**config.mk**
```make
export PLATFORM = asap7
export DESIGN_NAME = reg_write_scatter
export DESIGN_NICKNAME = d
export VERILOG_FILES = /design/src/rtl/reg_write_scatter.sv
export SDC_FILE = /design/constraint.sdc
export NUM_CORES = 1
export LEC_CHECK = 0
export BUFFER_PORTS_ARGS = -buffer_cell BUFx2_ASAP7_75t_R
export CELL_PAD_IN_SITES_DETAIL_PLACEMENT = 0
export CELL_PAD_IN_SITES_GLOBAL_PLACEMENT = 1
export CORE_ASPECT_RATIO = 1.75
export CORE_MARGIN = 1
export CORE_UTILIZATION = 40
export CORNER = WC
export CTS_BUF_LIST = BUFx8_ASAP7_75t_R
export CTS_CLUSTER_DIAMETER = 10
export DETAILED_ROUTE_END_ITERATION = 8
export PLACE_DENSITY = 0.78
export SLEW_MARGIN = 25
export SYNTH_ARGS = -nofsm -noshare
export SYNTH_HDL_FRONTEND = slang
export SYNTH_SLANG_ARGS = --single-unit
export TNS_END_PERCENT = 100
```
**constraint.sdc**
```tcl
# times in ps, capacitances in fF
create_clock -name CLK -period 360 [get_ports CLK]
set_input_delay 36 -clock CLK [delete_from_list [all_inputs] [get_ports CLK]]
set_output_delay 36 -clock CLK [all_outputs]
set_load 0.5 [all_outputs]
```
**src/rtl/reg_write_scatter.sv**
```systemverilog
// Burst write scatter into a 32-entry register bank, exposed as a flat bus for the read muxes.
// Optional build macro REG_SCATTER_R0_ZERO_EN hardwires register 0 to zero.
module reg_write_scatter #(
  parameter int DATA_WIDTH = 32,
  parameter int ADDR_WIDTH = 5,
  parameter int NUM_REGS   = 32
) (
  input  logic                           CLK,
  input  logic                           RST,
  input  logic                           CMD_VALID,
  output logic                           CMD_READY,
  input  logic [ADDR_WIDTH-1:0]          CMD_ADDR,
  input  logic [ADDR_WIDTH-1:0]          CMD_LEN,
  input  logic                           DATA_VALID,
  output logic                           DATA_READY,
  input  logic [DATA_WIDTH-1:0]          DATA,
  output logic                           BUSY,
  output logic                           DONE,
  output logic [NUM_REGS*DATA_WIDTH-1:0] REG_Q
);

  typedef enum logic {IDLE, BURST} state_t;

  state_t                  state, state_nxt;
  logic [ADDR_WIDTH-1:0]   addr, addr_nxt;
  logic [ADDR_WIDTH-1:0]   rem, rem_nxt;
  logic                    done_p0, done_nxt;
  logic                    beat_acc;
  logic                    wr_en;
  logic [DATA_WIDTH-1:0]   regs [NUM_REGS];

  assign CMD_READY  = (state == IDLE);
  assign DATA_READY = (state == BURST);
  assign BUSY       = (state == BURST);
  assign DONE       = done_p0;
  assign beat_acc   = (state == BURST) && DATA_VALID;

`ifdef REG_SCATTER_R0_ZERO_EN
  // Beats aimed at register 0 are still consumed, just not stored.
  assign wr_en = beat_acc && (addr != '0);
`else
  assign wr_en = beat_acc;
`endif

  always_comb begin
    state_nxt = state;
    addr_nxt  = addr;
    rem_nxt   = rem;
    done_nxt  = 1'b0;
    case (state)
      IDLE: begin
        if (CMD_VALID) begin
          addr_nxt  = CMD_ADDR;
          rem_nxt   = CMD_LEN;
          state_nxt = BURST;
        end
      end
      BURST: begin
        if (DATA_VALID) begin
          // NUM_REGS == 2**ADDR_WIDTH, so natural overflow gives the wrap.
          addr_nxt = addr + 1'b1;
          if (rem == '0) begin
            state_nxt = IDLE;
            done_nxt  = 1'b1;
          end else begin
            rem_nxt = rem - 1'b1;
          end
        end
      end
      default: state_nxt = IDLE;
    endcase
  end

  // Control state boundary
  always_ff @(posedge CLK) begin
    if (RST) begin
      state   <= IDLE;
      addr    <= '0;
      rem     <= '0;
      done_p0 <= 1'b0;
    end else begin
      state   <= state_nxt;
      addr    <= addr_nxt;
      rem     <= rem_nxt;
      done_p0 <= done_nxt;
    end
  end

  // Register bank boundary
  always_ff @(posedge CLK) begin
    if (RST) begin
      for (int k = 0; k < NUM_REGS; k++) regs[k] <= '0;
    end else if (wr_en) begin
      regs[addr] <= DATA;
    end
  end

  always_comb begin
    REG_Q = '0;
    for (int k = 0; k < NUM_REGS; k++) REG_Q[k*DATA_WIDTH +: DATA_WIDTH] = regs[k];
`ifdef REG_SCATTER_R0_ZERO_EN
    REG_Q[DATA_WIDTH-1:0] = '0;
`endif
  end

endmodule

```
### Word level (Yosys, flattened, before mapping)

Memories as Yosys holds them, arrays and structs flattened.
Index checks and enable logic that the tools add are counted.
Widths: inputs -> output; s select.

* add/sub/neg operators: 2
* eq/ne operators: 3
* multiplexer cells: 20
* bitwise gates (word level): 2
* reductions and logical operators: 6

Operators by type and width (count)
* $mux 32: 1
* $reduce_or 32->1: 1
* $mux 5: 6
* $pmux 5 s2: 2
* $mux 1: 10
* $ne 2x2->1 const B: 3
* $add 5x1->5 const B: 1
* $logic_not 5->1: 1
* $sub 5x1->5 const B: 1
* $reduce_and 3->1: 1
* $reduce_or 3->1: 1
* $not 1->1: 2
* $pmux 1 s2: 1
* $reduce_and 2->1: 1
* $logic_and 1x1->1: 1

* register bits after elaboration: 12
* memory bits (writable): 1024
* input bits: 46
* output and inout bits: 1028
* logic and storage cells: 38
* memories: 1

Memories
* regs: words 32, bits a word 32, read ports 32, clocked after Yosys merged registers in 0, wr ports 32, line 30 `logic [DATA_WIDTH-1:0] regs [NUM_REGS];`

### Depth between registers and ports, before layout

Gate-level depths: netlist (run 1).

* word-level depth: 6
* mapped depth: 8
* mapped depth without buffers: 4

### Worst setup path after synthesis (run 1)

No wires, ideal clock.

* kind: register to register
* start: register state (netlist: BUSY)
* end: memory regs[1][10]
* library setup time: 28.3 ps
* arrival: 393.4 ps
* required time: 331.7 ps
* setup slack: -61.7 ps
* cell stages (with the launch flop): 8
* path buffers: 3
* clock period less this slack: 421.7 ps
* path through: DFFHQNx1 -> BUFx3 -> OR2x2 -> OR5x1 -> BUFx3 -> BUFx3 -> OAI21x1 -> OA21x2

RTL lines
* start: declaration: line 24 `state_t state, state_nxt;`
* start signal: assignment: line 82 `state <= state_nxt;`
* end: declaration: line 30

==> results.sh, run 1 <==
export IMPL_synth_area_um2=661
export IMPL_slew_violations=0
export IMPL_routed_wl_m3_um=11600
export IMPL_min_period_over_period=1.19
export IMPL_synth_ff_latch_count=1036
export IMPL_synth_main_ff_cell="DFFHQNx1"
export IMPL_post_place_ws_ps=-68.7
export IMPL_crit_arrival_ps=550
export IMPL_most_common_layout_cells="BUFx2, INVx1, DFFHQNx1"
export IMPL_min_delay_path_depth=4
export IMPL_synth_warnings=1
export IMPL_ir_drop_mv=2.69
export IMPL_clock_skew_ps=11.5
export IMPL_yosys_top_cells_area="DFFHQNx1, AND3x1, AO21x1"
export IMPL_fin_tns_setup_ps=-44306
export IMPL_drive_gt1_frac=0.294
export IMPL_path_clk_slew_ps=24
export IMPL_die_w_um=32.7
export IMPL_postSynth_asyncResetShare=0
export IMPL_violations="setup timing"
export IMPL_path_max_fanout=10
export IMPL_fin_util=0.496
export IMPL_p_total_mw=5.14
export IMPL_via_count=55554
export IMPL_ff2ff_path_depth=7
export IMPL_cts_max_path_buffers=3
export IMPL_clock_sinks=1036
export IMPL_cts_made_buffers=114
export IMPL_worstMarginPinSlew_ps=253
export IMPL_multi_input_area_um2=274
export IMPL_grt_remaining_overflow=0
export IMPL_synth_nets=5635
export IMPL_gp_congestion=0.597
export IMPL_drt_iter0_drc=1116
export IMPL_ios=1074
export IMPL_power_density_mw_per_mm2=6330
export IMPL_min_period_ps=427
export IMPL_finalInstanceArea_um2=813
export IMPL_fp_coreArea_mm2=0.00164
export IMPL_yosys_cell_types_count=29
export IMPL_final_nets=6857
export IMPL_die_y_um=55.8
export IMPL_rsz0062_at_grt="yes"
export IMPL_wl_m2_um=8450
export IMPL_grt_use_total=0.151
export IMPL_status="finished with violations"
export IMPL_fillers=8763
export IMPL_wl_um=24300
export IMPL_grt_pass1_vias=47860
export IMPL_cp_start_kind="flop"
export IMPL_hp_class="input pin to flop"
export IMPL_layout_commonest_cell="BUFx2"
export IMPL_yosysSeqAreaShare=0.457
export IMPL_fp_dieArea_mm2=0.00182
export IMPL_antenna_cells=0
export IMPL_required_ps=483
export IMPL_top_layer="M6"
export IMPL_ant_nets=0
export IMPL_cts_max_level=3
export IMPL_cts_root_buf="BUFx8"
export IMPL_regArea_um2=302
export IMPL_synth_area_per_cell_um2=0.118
export IMPL_synth_top_area_frac=0.457
export IMPL_slew_headroom=0.208
export IMPL_clock_fmax_ghz=2.34
export IMPL_cp_end_kind="flop"
export IMPL_worst_slack_ps=-66.8
export IMPL_via_per_inst=7.52
export IMPL_cap_violations=0
export IMPL_synth_largest_area_cell="DFFHQNx1"
export IMPL_wl_per_cell_um=3.29
export IMPL_power_leakage_nw=13300
export IMPL_syn_to_final_growth_pct=23.0
export IMPL_place_area_um2=758
export IMPL_drc=0
export IMPL_grt_first_pass_wirelength_um=33000
export IMPL_dp_hpwl_um=16700
export IMPL_setup_viol=1039
export IMPL_initial_core_util=0.403
export IMPL_rows=198
export IMPL_io_buffers=1073
export IMPL_clk_latency_ps=148
export IMPL_cts_tree="done"
export IMPL_wl_m4_um=3540
export IMPL_first_pass_iters=4
export IMPL_final_hold_viol_count=0
export IMPL_syn_inst=5589
export IMPL_worstSetupPathType="flop to flop"
export IMPL_grt_max_degree=57
## metrics by stage
step                cells  hold WS (ps)
floorplan            5589          64.1
global placement     7018          95.9
detailed placement   7020          96.2
CTS                  7363        0.0434
global route         7391         0.573
finish               7391          16.2
## cell usage after synthesis, types with 3 or more instances
| cell type | number |
|---|---|
| BUFx3 | 39 |
| DFFHQNx1 | 1036 |
| NAND2x1 | 35 |
| XNOR2x2 | 3 |
| AO21x1 | 837 |
| AND2x2 | 4 |
| BUFx6f | 8 |
| NOR2x1 | 833 |
| OA211x2 | 8 |
| OAI22x1 | 64 |
| AND3x1 | 842 |
| OA21x2 | 194 |
| AND4x1 | 3 |
| BUFx2 | 489 |
| OAI21x1 | 129 |
| OR2x2 | 4 |
| INVx1 | 1034 |
| AOI211x1 | 5 |
| AO32x1 | 3 |
| OR5x1 | 6 |
## layout make-up
class | count | share of cell area
repair buffers | 1642 | 0.184
inverters | 1036 | 0.0558
flip-flops and latches | 1036 | 0.372
clock inverters | 63 | 0.00506
multi-input cells | 2981 | 0.337
well taps | 496 | 0.0178
clock buffers | 137 | 0.0295
## power breakdown
group | switching [mW] | total, mW | internal (mW) | leakage [nW]
logic | 0.273 | 0.414 | 0.131 | 10200
registers | 0.0122 | 2.73 | 2.71 | 2600
clock network | 0.965 | 2.00 | 1.04 | 491
## path summary, 6_finish.rpt
path                                end  slack [ps]                 start
max          regs[31][18]$_SDFFCE_PN0P_         -67  addr[0]$_SDFFE_PP0P_
min          regs[28][16]$_SDFFCE_PN0P_          16              DATA[16]
max reg2reg  regs[31][18]$_SDFFCE_PN0P_         -67  addr[0]$_SDFFE_PP0P_
min reg2reg         rem[2]$_SDFFE_PP0P_          96   rem[2]$_SDFFE_PP0P_
## what timing repair did
| action | 4_1_cts | 5_1_grt |
|---|---|---|
| setup buffers | 21 | 13 |
| pin swaps | 24 | 32 |
| cloned | 30 | 18 |
| hold buffers | 94 | 0 |
| endpoints found under the hold margin | 431 | 0 |
| endpoints found under the setup margin | 1084 | 1181 |
| gates resized for setup | 174 | 97 |
## logic make-up (layout without fill, tap and decap cells)
| kind of cell | Yosys count | count (layout) | share of synthesized area |
|---|---|---|---|
| xor gates and xnor gates | 5 | 5 | 0.00121 |
| and+or+nand+nor | 1733 | 1733 | 0.231 |
| buffers and inverters | 1572 | 2878 | 0.130 |
| AOI/OAI and AO/OA | 1243 | 1243 | 0.182 |
| DFF | 1036 | 1036 | 0.457 |
## critical path: stages (launching register included)
cell	delay, ps
DFFHQNx1	92
BUFx3	41
OR2x2	41
OR5x1	82
BUFx6f	42
BUFx6f	42
OAI21x1	14
OA21x2	37
## flip-flops by register name, indices dropped and copies added (netlist names)
register  flops
regs       1024
addr          5
rem           5
BUSY          1
DONE          1
## routing by layer
| metal | up-vias | global-route usage |
|---|---|---|
| M4 | 668 | 0.0563 |
| M1 | 19926 | - |
| M7 | - | 0 |
| M3 | 4838 | 0.309 |
| M6 | 0 | 0 |
| M2 | 30118 | 0.345 |
| M5 | 4 | 0.0259 |
Note: power is estimated with default switching activity, not from simulation.
==> inputs of run 2 (changes only) <==
Settings changed: CTS_BUF_LIST BUFx8_ASAP7_75t_R to BUFx2_ASAP7_75t_R.
==> run 2 against run 1 <==
The run still ends with setup timing unresolved. Non-clock buffer count is 1168 higher. Worst setup slack worse by 44 ps. Clock power is 23% lower. Sequential power hardly changed. Critical path type unchanged.
==> results.sh, run 2 (synthesized netlist as in run 1, its figures left out) <==
export IMPL_cap_violations=0
export IMPL_cp_start_kind="flop"
export IMPL_place_area_um2=758
export IMPL_final_hold_viol_count=0
export IMPL_die_y_um=55.8
export IMPL_worstReg2RegEnd="regs[1][10]$_SDFFCE_PN0P_"
export IMPL_power_density_mw_per_mm2=5220
export IMPL_violations="setup timing"
export IMPL_ios=1074
export IMPL_clk_latency_ps=217
export IMPL_slew_headroom=0.253
export IMPL_min_period_ps=471
export IMPL_cts_tree="done"
export IMPL_cts_root_buf="BUFx2"
export IMPL_ir_drop_mv=2.46
export IMPL_crit_arrival_ps=669
export IMPL_first_pass_iters=4
export IMPL_power_leakage_nw=15600
export IMPL_grt_max_degree=57
export IMPL_min_delay_path_depth=9
export IMPL_clock_skew_ps=22.1
export IMPL_io_buffers=1073
export IMPL_status="finished with violations"
export IMPL_worstMarginPinSlew_ps=239
export IMPL_most_common_layout_cells="BUFx2, DFFHQNx1, BUFx3"
export IMPL_antenna_cells=0
export IMPL_largest_register="regs"
export IMPL_cts_max_path_buffers=4
export IMPL_clock_fmax_ghz=2.12
export IMPL_final_cells=8644
export IMPL_fp_dieArea_mm2=0.00182
export IMPL_path_clk_slew_ps=45
export IMPL_required_ps=558
export IMPL_initial_core_util=0.403
export IMPL_reg_top3="regs: 1024 flops, addr: 5 flops, rem: 5 flops"
export IMPL_drt_iter0_drc=1176
export IMPL_layout_commonest_cell="BUFx2"
export IMPL_cts_max_level=4
export IMPL_worstSetupPathType="flop to flop"
export IMPL_grt_pass1_vias=53273
export IMPL_min_period_over_period=1.31
export IMPL_grt_remaining_overflow=0
export IMPL_die_w_um=32.7
export IMPL_largest_register_ffs=1024
export IMPL_grt_first_pass_wirelength_um=34600
export IMPL_path_max_fanout=10
export IMPL_rows=198
export IMPL_clock_sinks=1036
export IMPL_gp_congestion=0.597
export IMPL_rsz0062_at_grt="yes"
export IMPL_slew_violations=0
export IMPL_dp_hpwl_um=16700
export IMPL_dp_cells=7020
export IMPL_ant_nets=0
export IMPL_drive_gt1_frac=0.427
export IMPL_p_total_mw=4.70
export IMPL_hold_start="RST"
export IMPL_wl_per_cell_um=2.94
export IMPL_ff2ff_path_depth=9
export IMPL_hp_class="input pin to flop"
export IMPL_via_count=61104
export IMPL_wl_um=25400
export IMPL_cts_made_buffers=177
export IMPL_via_per_inst=7.07
export IMPL_cp_end_kind="flop"
export IMPL_grt_use_total=0.157
export IMPL_drc=0
export IMPL_r2r_setup_slack_ps=-111
export IMPL_syn_to_final_growth_pct=36.3
export IMPL_setup_viol=2064
export IMPL_worst_slack_ps=-111
export IMPL_finalInstanceArea_um2=901
export IMPL_r2r_start="BUSY$_SDFF_PP0_"
export IMPL_fp_coreArea_mm2=0.00164
export IMPL_final_nets=8088
export IMPL_fin_tns_setup_ps=-125121
export IMPL_hold_path_end="addr[0]$_SDFFE_PP0P_"
-- run 2: cell count changes in the layout (fill, tap and decap cells not counted), sizes merged --
cell,previous run,this run
BUF,1779,3065
INV,1096,1066
CKINVDC,3,0
-- run 2: what timing repair did --
item,CTS,global route
pin swaps,3,5
setup buffers,802,238
endpoints found under the setup margin,2063,2064
cloned,9,17
hold buffers,246,21
endpoints found under the hold margin,1036,70
-- run 2: through the flow --
stage,hold slack [ps],utilization,setup WS (ps)
after floorplan,64.1,-,-37.9
final,37.8,0.549,-111
after CTS,0.935,0.533,-108
after global routing,0.606,0.549,-132
after detailed placement,96.2,0.462,-68.7
after global placement,95.9,0.462,-66.1
-- run 2: area by class of cell --
type / instances / area, um2
Fill cell: 8682 / 739
Sequential cell: 1036 / 302
Multi-Input combinational cell: 2981 / 273
Timing Repair Buffer: 2810 / 243
Inverter: 1036 / 47.7
Clock buffer: 255 / 18.6
Tap cell: 496 / 14.5
Clock inverter: 30 / 1.85
-- run 2: per-layer routing --
| metal | wire length (um) | GRT usage | vias up |
|---|---|---|---|
| M4 | 3930 | 0.0591 | 801 |
| M1 | - | - | 22410 |
| M2 | 8230 | 0.344 | 32532 |
| M7 | 0 | 0 | - |
| M6 | 8 | 0 | 0 |
| M3 | 12300 | 0.325 | 5349 |
| M5 | 912 | 0.0364 | 12 |
-- run 2: critical path, stage by stage, from the launching register on --
cell and delay (ps):
DFFHQNx1 92, BUFx3 42, BUFx3 31, OR2x2 39
BUFx2 32, OR5x1 67, BUFx6f 41, BUFx6f 47
OAI21x1 13, OA21x2 38
-- run 2: how the worst max path moves through the flow --
stage / startpoint / cells past startpoint / endpoint
floorplan: addr[2]$_SDFFE_PP0P_ / 7 / regs[29][10]$_SDFFCE_PN0P_
global placement: BUSY$_SDFF_PP0_ / 6 / regs[30][12]$_SDFFCE_PN0P_
detailed placement: RST / 7 / regs[17][18]$_SDFFCE_PN0P_
CTS: BUSY$_SDFF_PP0_ / 4 / DATA_READY
global route: BUSY$_SDFF_PP0_ / 4 / BUSY
finish: BUSY$_SDFF_PP0_ / 9 / regs[1][10]$_SDFFCE_PN0P_
-- run 2: where the power goes --
part           switching, mW  total [mW]  internal, mW  leakage, nW
Combinational          0.285       0.453         0.156        12700
Clock                  0.983        1.55         0.563          264
Sequential            0.0109        2.70          2.69         2600
Total                   1.28        4.70          3.41        15600
==> inputs of run 3 (changes only) <==
Settings changed: CORE_UTILIZATION 40 to 44, PLACE_DENSITY 0.78 to 0.82.
Clock period 360 ps to 520 ps, I/O delays scaled along.
==> run 3 against run 2 <==
The flow now finishes without violations. Die area fell by 8.7%. Core utilization is 2.5 points lower. Maximum frequency shrank 9.3%. First-iteration DRC count decreased by 5.6%. Sequential power down 31%. Combinational power down 39%. Clock skew is 8.1 ps higher. Clock power decreased by 30%. Non-clock buffer count shrank 1212. Critical endpoint is now regs[31][15]$_SDFFCE_PN0P_.
==> results.sh, run 3 (synthesized netlist as in run 1, its figures left out) <==
export IMPL_status="finished clean"
export IMPL_cp_slowest_stage_delay_ps=124
export IMPL_cp_start_kind="flop"
export IMPL_multi_input_area_um2=273
export IMPL_wl_um=24000
export IMPL_fin_util=0.525
export IMPL_crit_arrival_ps=726
export IMPL_first_pass_iters=4
export IMPL_gp_congestion=0.600
export IMPL_slowest_stage="DFFHQNx2"
export IMPL_fillers=8202
export IMPL_slew_violations=0
export IMPL_reg_top3="regs: 1024 flops, addr: 5 flops, rem: 5 flops"
export IMPL_cts_max_level=4
export IMPL_drive_gt1_frac=0.304
export IMPL_worstSetupPathType="flop to flop"
export IMPL_syn_to_final_growth_pct=18.4
export IMPL_largest_register="regs"
export IMPL_crit_chain="BUFx2 > OR2x2 > OR5x1 > BUFx6f > BUFx6f > OAI21x1 > OA21x2"
export IMPL_power_density_mw_per_mm2=4140
export IMPL_clk_latency_ps=240
export IMPL_min_period_ps=519
export IMPL_cp_end_kind="flop"
export IMPL_die_w_um=31.3
export IMPL_grt_first_pass_wirelength_um=32700
export IMPL_cp_num_buf_inv=3
export IMPL_via_per_inst=7.50
export IMPL_rows=189
export IMPL_largest_register_ffs=1024
export IMPL_critPathTopFamily="buffers and inverters"
export IMPL_drc=0
export IMPL_final_hold_viol_count=0
export IMPL_worstMarginPinSlew_ps=240
export IMPL_rsz0062_at_grt="yes"
export IMPL_min_period_over_period=0.999
export IMPL_regArea_um2=302
export IMPL_slew_headroom=0.249
export IMPL_ir_drop_mv=1.61
export IMPL_final_nets=6869
export IMPL_initial_core_util=0.443
export IMPL_fp_coreArea_mm2=0.00149
export IMPL_die_y_um=53.3
export IMPL_via_count=55582
export IMPL_cts_made_buffers=169
export IMPL_hp_class="input pin to flop"
export IMPL_io_buffers=1073
export IMPL_dp_hpwl_um=16000
export IMPL_grt_pass1_vias=48011
export IMPL_clock_fmax_ghz=1.93
export IMPL_cts_tree="done"
export IMPL_fp_dieArea_mm2=0.00167
export IMPL_most_common_layout_cells="BUFx2, DFFHQNx1, INVx1"
export IMPL_layout_commonest_cell="BUFx2"
export IMPL_crit_top_cell="BUFx6f"
export IMPL_grt_use_total=0.165
export IMPL_path_clk_slew_ps=47
export IMPL_ios=1074
export IMPL_grt_remaining_overflow=0
export IMPL_grt_max_degree=73
export IMPL_wl_per_cell_um=3.24
export IMPL_required_ps=727
export IMPL_ant_nets=0
export IMPL_cap_violations=0
export IMPL_path_max_fanout=26
export IMPL_clock_skew_ps=30.2
export IMPL_antenna_cells=0
export IMPL_cts_root_buf="BUFx2"
export IMPL_power_leakage_nw=11900
export IMPL_drt_iter0_drc=1110
export IMPL_p_total_mw=3.24
export IMPL_cts_max_path_buffers=3
export IMPL_clock_sinks=1036
export IMPL_setup_viol=0
-- run 3: cell types whose count changed in the layout (fill, tap and decap cells not counted), moves of 5 or more --
| cell | change |
|---|---|
| BUFx3 | -964 |
| INVx2 | -161 |
| INVx1 | +160 |
| BUFx6f | -108 |
| BUFx2 | -94 |
| BUFx12f | -26 |
| BUFx5 | -17 |
| BUFx8 | -9 |
| BUFx4 | -6 |
| INVx4 | +5 |
-- run 3: what timing repair did --
item / 4_1_cts / 5_1_grt
hold buffers: 249 / 23
setup buffers: 1 / 6
setup endpoints to repair: 15 / 410
resized for setup: 14 / 62
cloned: 0 / 1
hold endpoints to repair: 1036 / 74
-- run 3: worst min-delay path: stages --
cell and delay (ps):
BUFx2 23, BUFx2 26, BUFx2 27, BUFx2 27, BUFx2 27, BUFx2 69, OA21x2 54
-- run 3: final timing paths --
kind / slack, ps / start / to / depth (start not counted)
setup reg to reg: 0.6 / BUSY$_SDFF_PP0_ / regs[31][15]$_SDFFCE_PN0P_ / 7
hold / removal: 40 / DATA[28] / regs[1][28]$_SDFFCE_PN0P_ / 7
setup / recovery: 0.6 / BUSY$_SDFF_PP0_ / regs[31][15]$_SDFFCE_PN0P_ / 7
hold reg to reg: 100 / regs[3][13]$_SDFFCE_PN0P_ / regs[3][13]$_SDFFCE_PN0P_ / 2
-- run 3: stage by stage --
stage	std cells	TNS (ps)	area (um2)	hold slack (ps)	setup WS, ps
3_3_place_gp	6838	0	736	96.1	27.1
3_5_place_dp	6838	0	736	99.7	15.7
4_1_cts	7372	-35.1	776	0.599	-11.8
2_1_floorplan	5589	0	661	80.1	98.3
6_report	7410	0	782	40.2	0.562
5_1_grt	7410	-63.2	782	-0.424	-16.4
-- run 3: layer usage --
layer,up-vias,routed length (um),global-route usage
M1,19980,-,-
M2,29827,8110,0.375
M3,5064,11300,0.329
M4,707,3960,0.0723
M5,4,650,0.0319
M6,0,0,0
M7,-,0,0
-- run 3: area by class of cell --
type	instances	share of cell area
Clock buffer	246	0.0229
Timing Repair Buffer	1598	0.161
Timing Repair inverter	1	0.0000746
Sequential cell	1036	0.386
Multi-Input combinational cell	2981	0.349
Tap cell	473	0.0176
Inverter	1036	0.0580
Clock inverter	39	0.00483
-- run 3: report_power, final --
| group | switching, mW | total (mW) | internal [mW] |
|---|---|---|---|
| registers | 0.00977 | 1.87 | 1.86 |
| logic | 0.189 | 0.278 | 0.0804 |
| clock network | 0.695 | 1.09 | 0.391 |
| total | 0.894 | 3.24 | 2.33 |
